<file path="config.mk">
export PLATFORM = asap7
export DESIGN_NAME = rot_seq_8bit
export DESIGN_NICKNAME = d
export VERILOG_FILES = /design/src/rtl/rot_seq_8bit.sv
export SDC_FILE = /design/constraint.sdc
export NUM_CORES = 1
export LEC_CHECK = 0
export BUFFER_PORTS_ARGS = -buffer_cell BUFx2_ASAP7_75t_R
export CAP_MARGIN = 20
export CORE_MARGIN = 2.5
export CORE_UTILIZATION = 47
export CORNER = TC
export DETAILED_ROUTE_END_ITERATION = 7
export PLACE_DENSITY = 0.75
export SYNTH_ARGS = -nofsm -noshare
export SYNTH_HDL_FRONTEND = slang
export SYNTH_SLANG_ARGS = --single-unit
</file>
<file path="constraint.sdc">
# times in ps, capacitances in fF
create_clock -name clk -period 180 [get_ports clk]
set_input_delay 27 -clock clk [delete_from_list [all_inputs] [get_ports clk]]
set_output_delay 27 -clock clk [all_outputs]
set_load 1 [all_outputs]
</file>
<file path="src/rtl/rot_seq_8bit.sv">
// ---------------------------------------------------------------------------
// rot_seq_8bit
//
// Sequential inverse of the combinational left/right rotate stage. It turns
// a rotated word back into its original by rotating it one bit per clock, so
// no barrel network is needed. It is handshaked on both sides. The input side
// accepts only in IDLE. The output side presents the result in DONE until
// the consumer takes it.
//
// Ports
//   clk        in   clock, all state updates on the rising edge
//   rst        in   synchronous active-high reset
//   a          in   word to rotate, sampled on accept
//   lr         in   direction being undone: 0 = undo left (rotate right),
//                   1 = undo right (rotate left), sampled on accept
//   amt        in   rotation distance 0..7, sampled on accept
//   in_valid   in   request valid
//   in_ready   out  high only in IDLE
//   y          out  result word, meaningful while out_valid = 1
//   out_valid  out  high only in DONE
//   out_ready  in   consumer accepts the result
//   busy       out  high in SHIFT or DONE
//
// state | meaning
// ------+---------------------------------------------------------------
// IDLE  | waiting for a request; in_ready = 1
// SHIFT | one 1-bit rotate per clock until cnt reaches zero
// DONE  | result presented on y with out_valid = 1 until out_ready
// ---------------------------------------------------------------------------
module rot_seq_8bit #(
    parameter int WIDTH = 8
) (
    input  logic             clk,
    input  logic             rst,
    input  logic [WIDTH-1:0] a,
    input  logic             lr,
    input  logic [2:0]       amt,
    input  logic             in_valid,
    output logic             in_ready,
    output logic [WIDTH-1:0] y,
    output logic             out_valid,
    input  logic             out_ready,
    output logic             busy
);

    localparam logic [1:0] ST_IDLE  = 2'd0;
    localparam logic [1:0] ST_SHIFT = 2'd1;
    localparam logic [1:0] ST_DONE  = 2'd2;

    logic [1:0]       state_q, state_d;
    logic [WIDTH-1:0] data_q,  data_d;
    logic [2:0]       cnt_q,   cnt_d;
    logic             dir_q,   dir_d;

    always_comb begin
        state_d = state_q;
        data_d  = data_q;
        cnt_d   = cnt_q;
        dir_d   = dir_q;

        case (state_q)
            ST_IDLE: begin
                if (in_valid) begin
                    data_d  = a;
                    cnt_d   = amt;
                    dir_d   = lr;
                    state_d = (amt == 3'd0) ? ST_DONE : ST_SHIFT;
                end
            end

            ST_SHIFT: begin
                if (dir_q) begin
                    data_d = {data_q[WIDTH-2:0], data_q[WIDTH-1]};
                end else begin
                    data_d = {data_q[0], data_q[WIDTH-1:1]};
                end
                cnt_d = cnt_q - 3'd1;
                // cnt is never 0 in SHIFT; the <= also escapes an
                // upset-corrupted zero count instead of looping 8 more times.
                if (cnt_q <= 3'd1) begin
                    state_d = ST_DONE;
                end
            end

            ST_DONE: begin
                if (out_ready) begin
                    state_d = ST_IDLE;
                end
            end

            default: begin
                state_d = ST_IDLE;
            end
        endcase
    end

    always_ff @(posedge clk) begin
        if (rst) begin
            state_q <= ST_IDLE;
            data_q  <= '0;
            cnt_q   <= 3'd0;
            dir_q   <= 1'b0;
        end else begin
            state_q <= state_d;
            data_q  <= data_d;
            cnt_q   <= cnt_d;
            dir_q   <= dir_d;
        end
    end

    // All outputs are decoded from registered state. No combinational path
    // exists from the handshake inputs to the handshake outputs.
    assign in_ready  = (state_q == ST_IDLE);
    assign out_valid = (state_q == ST_DONE);
    assign busy      = (state_q == ST_SHIFT) || (state_q == ST_DONE);
    assign y         = data_q;

endmodule

</file>
==> results_dict.tcl, run 1 <==
set metrics [dict create \
    status "finished, violations left" \
    violations "negative setup slack" \
    synth_top_area_frac 0.307 \
    crit_path_max_fanout 5 \
    final_cell_count_no_fill 200 \
    grt_use_m3 0.0668 \
    vias 1195 \
    worstPathArrival_ps 191 \
    portBuffers 26 \
    m4_usage 0.0211 \
    die_w_um 10.3 \
    totalWireLength_um 347 \
    cp-endpoint "in_ready" \
    synth_compound_area_frac 0.349 \
    rows 18 \
    io_pins 27 \
    synth_top_area_cell "DFFHQNx1" \
    peakVddDrop_mv 9.46 \
    firstDrtPassIters 2 \
    slew_headroom 0.797 \
    gp_congestion 0.498 \
    period_share 1.21 \
    dieHeight_um 10.3 \
    grt_pass1_wl_um 540 \
    clk_latency_ps 42 \
    syn_area_sq_um 13.3 \
    hold_viol 0 \
    busiest_layer "M2" \
    overflow 0 \
    syn2layout_area_growth_pct 47.3 \
    regToRegStartpoint "state_q[0]" \
    synth_simple_gate_area_frac 0.231 \
    syn_area_per_cell_sq_um 0.122 \
    dp.cells 184 \
    r2r_end "y[0]" \
    grt.total_usage 0.0388 \
    finalSetupViolations 17 \
    fin_crit_ps 218 \
    syn_inst 109 \
    drtAntennaViolNets 0 \
    hold_slack_ps 14.4 \
    reg2reg_depth 5 \
    drtIter0Drc 34 \
    rsz0062_at_grt "yes" \
    skew_ps 2.67 \
    fin_total_pwr_mw 0.418 \
    antenna_cells 0 \
    numCtsBuffers 3 \
    wl_per_cell_um 1.74 \
    final_net_count 182 \
    hpwl_um 274 \
    finalMaxSlewViolations 0 \
    synth_xor_area_frac 0.0120 \
    synth_warnings 1 \
    yosysSeqAreaShare 0.307 \
    synth_common_cells "14 x AO21x1, 14 x DFFHQNx1, 13 x INVx1, 12 x AND2x2, 11 x NAND2x1" \
    pwr_density_cell_mw_per_mm2 21300 \
    clock_path_buffers 2 \
    max_freq_mhz 4590 \
    startpoint_type "flip-flop" \
    vias_per_cell 5.98 \
    synth-adder-area-share 0 \
    ys_types 21 \
    r2r_setup_slack_ps -26 \
    dieArea_sq_um 107 \
    synth_nets 125 \
    post-route-drc-count 0 \
    fillCellCount 147 \
    ys_seq_elements 14 \
    grt_start_max_net_pins 13 \
    finish.instance_area_sq_um 19.6 \
    initial_core_util 0.523 \
    critical_path_class "reg -> out" \
    layout-drive-gt1-share 0.573 \
    clkTransAtPathRegs_ps 26 \
    fin_ws_ps -37.8 \
    cts_tree "built" \
    ys_dominant_reg_cell "DFFHQNx1" \
    cts_hold_buf 0 \
    min_path_type "in -> reg" \
    worstPathRequired_ps 153 \
    numClockSinks 14 \
    grt_pass1_vias 1111 \
    synth_comb_area_leader "compound AO/OA/AOI/OAI gates" \
    core_region_area_sq_um 25.5 \
    crit_path_end_kind "output pin" \
    synth_area_leaders "DFFHQNx1 31%, AOI211x1 11%, AO21x1 9.2%, OA211x2 8.8%, AND2x2 7.9%" \
    ys_async_sr_fraction 0 \
    worst_pin_slew_ps 64.9 \
    dpl_cell_area_sq_um 17.5 \
    m2_usage 0.0865 \
    cts_max_level 1 \
    startpoint "state_q[1]" \
    p_leak_nw 18.4 \
    cts_root_buf "BUFx2" \
    maxCapViolCount 0 \
]
[power by group]
group          internal, mW  switching (mW)  leakage, nW  total (mW)
registers             0.118          0.0104         3.18       0.128
logic                 0.145          0.0984         15.0       0.243
clock network        0.0173          0.0289        0.205      0.0462
total                 0.280           0.138         18.4       0.418
[critical path, cell delays in order, from the launching register on]
cell	delay, ps
DFFHQNx1	61
BUFx6f	24
BUFx3	22
AND2x4	22
BUFx2	19
[routing by layer]
layer  vias to the layer above  wire length [um]
M6                           0                 0
M5                           0                21
M2                         615               136
M1                         487                 -
M7                           -                 0
M4                          16                38
M3                          77               151
[metrics by stage]
stage	utilization	setup WS, ps	TNS, ps
after global placement	0.687	-11.1	-127
after floorplan	-	-7.21	-61.2
final	0.770	-37.8	-378
after global routing	0.770	-45.0	-467
after CTS	0.739	-37.8	-360
after detailed placement	0.687	-13.1	-150
[flip-flops by register name (all words and copies together) (netlist names)]
name	cells
y	8
state_q	2
dir_q	1
cnt_q	3
[layout make-up]
type | count | area [sq um] | share of cell area
sequential | 14 | 4.08 | 0.208
timing repair buffer | 57 | 5.38 | 0.274
multi-input combinational | 75 | 8.06 | 0.411
clock buffer | 3 | 0.219 | 0.0112
tap | 36 | 1.05 | 0.0535
inverter | 15 | 0.816 | 0.0416
[placed cells by master (no fill, tap or decap), drive strengths merged]
cell	Yosys	layout
OAI21	1	1
AOI21	2	2
INV	15	15
AOI221	1	1
AO21	14	14
AND2	12	12
AND4	1	1
OA211	10	10
XOR2	1	1
BUF	5	60
OR2	1	1
OA21	3	3
DFFHQN	14	14
AOI211	8	8
NAND2	11	11
NOR2	1	1
OR3	5	5
AND3	4	4
[worst min-delay path by stage]
stage	start	to	slack, ps	cells after the start
floorplan	rst	cnt_q[0]	37	2
global placement	amt[1]	cnt_q[1]	63	3
detailed placement	rst	y[4]	63	2
CTS	lr	dir_q	14	2
global route	lr	dir_q	12	2
finish	lr	dir_q	14	2
[logic make-up after synthesis]
| kind of cell | Yosys count |
|---|---|
| AO/OA/AOI/OAI | 39 |
| XOR/XNOR | 1 |
| buffers and inverters | 20 |
| flip-flops | 14 |
| AND/OR/NAND/NOR | 35 |
[what timing repair did]
item,in CTS,in global routing
endpoints found under the setup margin,16,24
pin swaps,12,3
setup buffers,7,6
resized for setup,13,13
Note: power is estimated with default switching activity, not from simulation.
==> run 2: changes to the inputs <==
Settings changed: CORE_UTILIZATION 47 to 53, PLACE_DENSITY 0.75 to 0.79.
Clock period 180 ps to 224 ps, I/O delays scaled along.
==> results_dict.tcl, run 2 (same netlist as run 1, synthesis figures left out) <==
set metrics [dict create \
    die_w_um 10.0 \
    firstDrtPassIters 2 \
    worstPathArrival_ps 247 \
    regToRegStartpoint "state_q[0]" \
    crit_path_end_kind "flip-flop" \
    grt_start_max_net_pins 17 \
    io_pins 27 \
    status "completed" \
    slew_headroom 0.801 \
    pre_cts_ws_ps 15.0 \
    skew_ps 2.60 \
    worst_pin_slew_ps 63.8 \
    largest_register_ffs 8 \
    pwr_density_cell_mw_per_mm2 17200 \
    numClockSinks 14 \
    cts_tree "built" \
    rsz0062_at_grt "no" \
    syn2layout_area_growth_pct 27.3 \
    fin_crit_ps 218 \
    wl_per_cell_um 1.77 \
    min-delay-start "rst" \
    drtAntennaViolNets 0 \
    drtIter0Drc 30 \
    clock_path_buffers 2 \
    period_share 0.974 \
    gp_congestion 0.493 \
    antenna_cells 0 \
    core_region_area_sq_um 22.8 \
    portBuffers 26 \
    cts_max_level 1 \
    post-route-drc-count 0 \
    final_net_count 163 \
    totalWireLength_um 316 \
    clkTransAtPathRegs_ps 26 \
    ff_latch_area_sq_um 4.10 \
    startpoint "state_q[0]" \
    rows 17 \
    hpwl_um 242 \
    layout-drive-gt1-share 0.490 \
    critical_path_class "reg -> reg" \
    worstPathRequired_ps 253 \
    clk_latency_ps 42 \
    fin_total_pwr_mw 0.291 \
    dieHeight_um 10.0 \
    hold_slack_ps 20.7 \
    overflow 0 \
    startpoint_type "flip-flop" \
    crit_path_max_fanout 8 \
    cts_hold_buf 0 \
    fillCellCount 124 \
    final_common_cell "BUFx2" \
    grt_pass1_vias 1011 \
    maxCapViolCount 0 \
    fin_ws_ps 5.73 \
    grt.total_usage 0.0379 \
    min_path_type "in -> reg" \
    peakVddDrop_mv 7.32 \
    vias_per_cell 6.07 \
    reg2reg_depth 6 \
    most-common-layout-cells "29 x BUFx2, 14 x AO21x1, 13 x INVx1, 13 x DFFHQNx1, 12 x AND2x2" \
    hold_depth 2 \
    vias 1087 \
    numCtsBuffers 3 \
    multi_input_area_sq_um 7.89 \
    max_freq_mhz 4580 \
    finalSetupViolations 0 \
    dieArea_sq_um 100 \
    initial_core_util 0.584 \
    tns_ps 0 \
    cts_root_buf "BUFx2" \
    p_leak_nw 13.5 \
    finalMaxSlewViolations 0 \
    grt_pass1_wl_um 486 \
    hold_viol 0 \
]
==> run 2: cell count changes in the layout (fill, tap and decap cells not counted), moves of 5 or more <==
cell and delta:
BUFx3 -18, BUFx6f -10, BUFx2 +9, INVx1 +5, INVx2 -5
==> run 2: through the flow <==
stage,instance area [sq um],std cells,utilization
2_1_floorplan,13.3,109,-
3_3_place_gp,16.0,168,0.702
3_5_place_dp,16.0,168,0.702
4_1_cts,16.5,174,0.724
5_1_grt,16.9,179,0.743
6_report,16.9,179,0.743
==> run 2: report_power, final <==
part	switching [mW]	leakage [nW]	internal, mW
registers	0.0152	3.23	0.0951
clock network	0.0234	0.205	0.0139
logic	0.0620	10.1	0.0813
total	0.101	13.5	0.190
==> run 2: layout make-up <==
cell class	instances	area share
Clock buffer	3	0.0129
Multi-Input combinational cell	75	0.466
Tap cell	34	0.0585
Sequential cell	14	0.242
Inverter	15	0.0439
Timing Repair Buffer	38	0.177
==> run 2: layer usage <==
metal  GRT usage  up-vias  routed length, um
M3        0.0633       76                134
M2        0.0798      541                113
M4        0.0254       21                 44
M5        0.0183        0                 23
M7             0        -                  0
M6             0        0                  0
M1             -      449                  -
==> run 2: timing repair <==
item                                    in CTS  in global routing
setup buffers                                3                  5
endpoints found under the setup margin       3                  1
gates resized for setup                      1                  0
==> run 2: path summary, 6_finish.rpt <==
| path | end | slack [ps] |
|---|---|---|
| setup / recovery | y[3] | 6 |
| hold / removal | y[4] | 21 |
| setup reg to reg | y[3] | 6 |
| hold reg to reg | y[5] | 65 |
==> run 2: worst max-delay path: stages (launching register included) <==
cell and delay (ps):
DFFHQNx1 62, BUFx3 22, BUFx3 18, INVx4 11
OA21x2 32, OA211x2 42, AOI211x1 15
==> run 3: changes to the inputs <==
Settings changed: CAP_MARGIN 20 to 25, CELL_PAD_IN_SITES_DETAIL_PLACEMENT set to 1, CELL_PAD_IN_SITES_GLOBAL_PLACEMENT set to 2, CORE_ASPECT_RATIO set to 0.5, CORE_UTILIZATION 53 to 32, PLACE_DENSITY 0.79 to 0.78, RECOVER_POWER set to 25.
==> results_dict.tcl, run 3 (same netlist as run 1, synthesis figures left out) <==
set metrics [dict create \
    clock_path_buffers 2 \
    dieHeight_um 9.56 \
    p_comb_frac 0.468 \
    period_share 0.963 \
    portBuffers 26 \
    overflow 0 \
    cts_max_level 1 \
    grt_pass1_wl_um 513 \
    hold_viol 0 \
    power.internal_mw 0.196 \
    worst_pin_slew_ps 68.1 \
    worstPathArrival_ps 182 \
    cts_root_buf "BUFx2" \
    max_freq_mhz 4640 \
    final_common_cell "BUFx2" \
    fin_total_pwr_mw 0.299 \
    io_pins 27 \
    pre_cts_ws_ps 19.2 \
    final_util 0.429 \
    finalSetupViolations 0 \
    r2r_setup_slack_ps 13 \
    pwr-share-clk 0.164 \
    rows 16 \
    numClockSinks 14 \
    finalMaxSlewViolations 0 \
    syn2layout_area_growth_pct 26.4 \
    rsz0062_at_grt "no" \
    hold_slack_ps 18.5 \
    switching_share 0.345 \
    layout-drive-gt1-share 0.486 \
    antenna_cells 0 \
    grt_start_max_net_pins 13 \
    dp.cells 167 \
    most-common-layout-cells "29 x BUFx2, 14 x AO21x1, 13 x INVx1, 13 x DFFHQNx1, 12 x AND2x2" \
    skew_ps 1.61 \
    final_cell_count_no_fill 176 \
    final_net_count 161 \
    die_w_um 14.1 \
    gp_congestion 0.529 \
    clkTransAtPathRegs_ps 28 \
    critical_path_class "reg -> out" \
    slew_headroom 0.787 \
    post-route-drc-count 0 \
    drtIter0Drc 34 \
    grt_pass1_vias 997 \
    vias 1088 \
    crit_slowest_cell "DFFHQNx2" \
    dpl_cell_area_sq_um 16.0 \
    wl_per_cell_um 1.90 \
    path_cells "XOR2x2 -> BUFx2" \
    clk_latency_ps 43 \
    fin_crit_ps 216 \
    switchingPower_mw 0.103 \
    crit_path_max_fanout 5 \
    tns_ps 0 \
    min_path_type "in -> reg" \
    finish.instance_area_sq_um 16.8 \
    crit_path_end_kind "output pin" \
    startpoint_type "flip-flop" \
    grt.total_usage 0.0306 \
    peakVddDrop_mv 3.37 \
    largest_register_ffs 8 \
    cts_hold_buf 0 \
    seqPwrFrac 0.368 \
    firstDrtPassIters 3 \
    p_leak_nw 13.4 \
    vias_per_cell 6.18 \
    maxCapViolCount 0 \
    core_region_area_sq_um 39.2 \
    fin_ws_ps 8.31 \
    slowest_delay_ps 80 \
    status "completed" \
    drtAntennaViolNets 0 \
    pwr_density_cell_mw_per_mm2 17800 \
    totalWireLength_um 334 \
    fillCellCount 293 \
    cts_tree "built" \
    worstPathRequired_ps 190 \
    hpwl_um 266 \
    numCtsBuffers 3 \
    initial_core_util 0.340 \
    dieArea_sq_um 135 \
]
-- run 3: cell types whose count changed in the layout (fill, tap and decap cells not counted), sizes merged --
cell  change
BUF       -1
-- run 3: final timing paths --
kind | startpoint | to | depth (start not counted)
hold reg to reg | cnt_q[1] | cnt_q[1] | 1
setup reg to reg | state_q[0] | state_q[1] | 6
hold / removal | lr | dir_q | 2
setup / recovery | state_q[1] | busy | 2
-- run 3: worst max-delay path, delay by kind of cell (launching register included) --
kind	cells	cell delay, ps
buffers and inverters	1	18
xor gates and xnor gates	1	40
DFF	1	80
-- run 3: layout make-up --
cell class	instances	area [sq um]	share of cell area
inverter	15	0.744	0.0442
sequential	14	4.10	0.244
tap	32	0.933	0.0555
timing repair buffer	36	2.83	0.168
multi-input combinational	75	7.89	0.469
clock buffer	4	0.335	0.0199
-- run 3: metal layers --
layer  GRT usage  wire length [um]  vias to the layer above
M7             0                 0                        -
M6             0                 0                        0
M5        0.0153                29                        2
M4        0.0163                32                       20
M3        0.0558               141                       54
M2        0.0630               130                      566
M1             -                 -                      446
-- run 3: repair_timing --
action                     4_1_cts  5_1_grt
setup buffers                    2        3
setup endpoints to repair        3        1
pin swaps                        0        0
gates resized for setup          3        0
-- run 3: power by group through the flow --
stage	combinational [mW]	clock (mW)	sequential, mW
after floorplan	0.109	0	0.110
after global placement	0.132	0	0.115
after detailed placement	0.132	0	0.115
after CTS	0.138	0.0497	0.110
after global routing	0.148	0.0513	0.112
final	0.140	0.0492	0.110
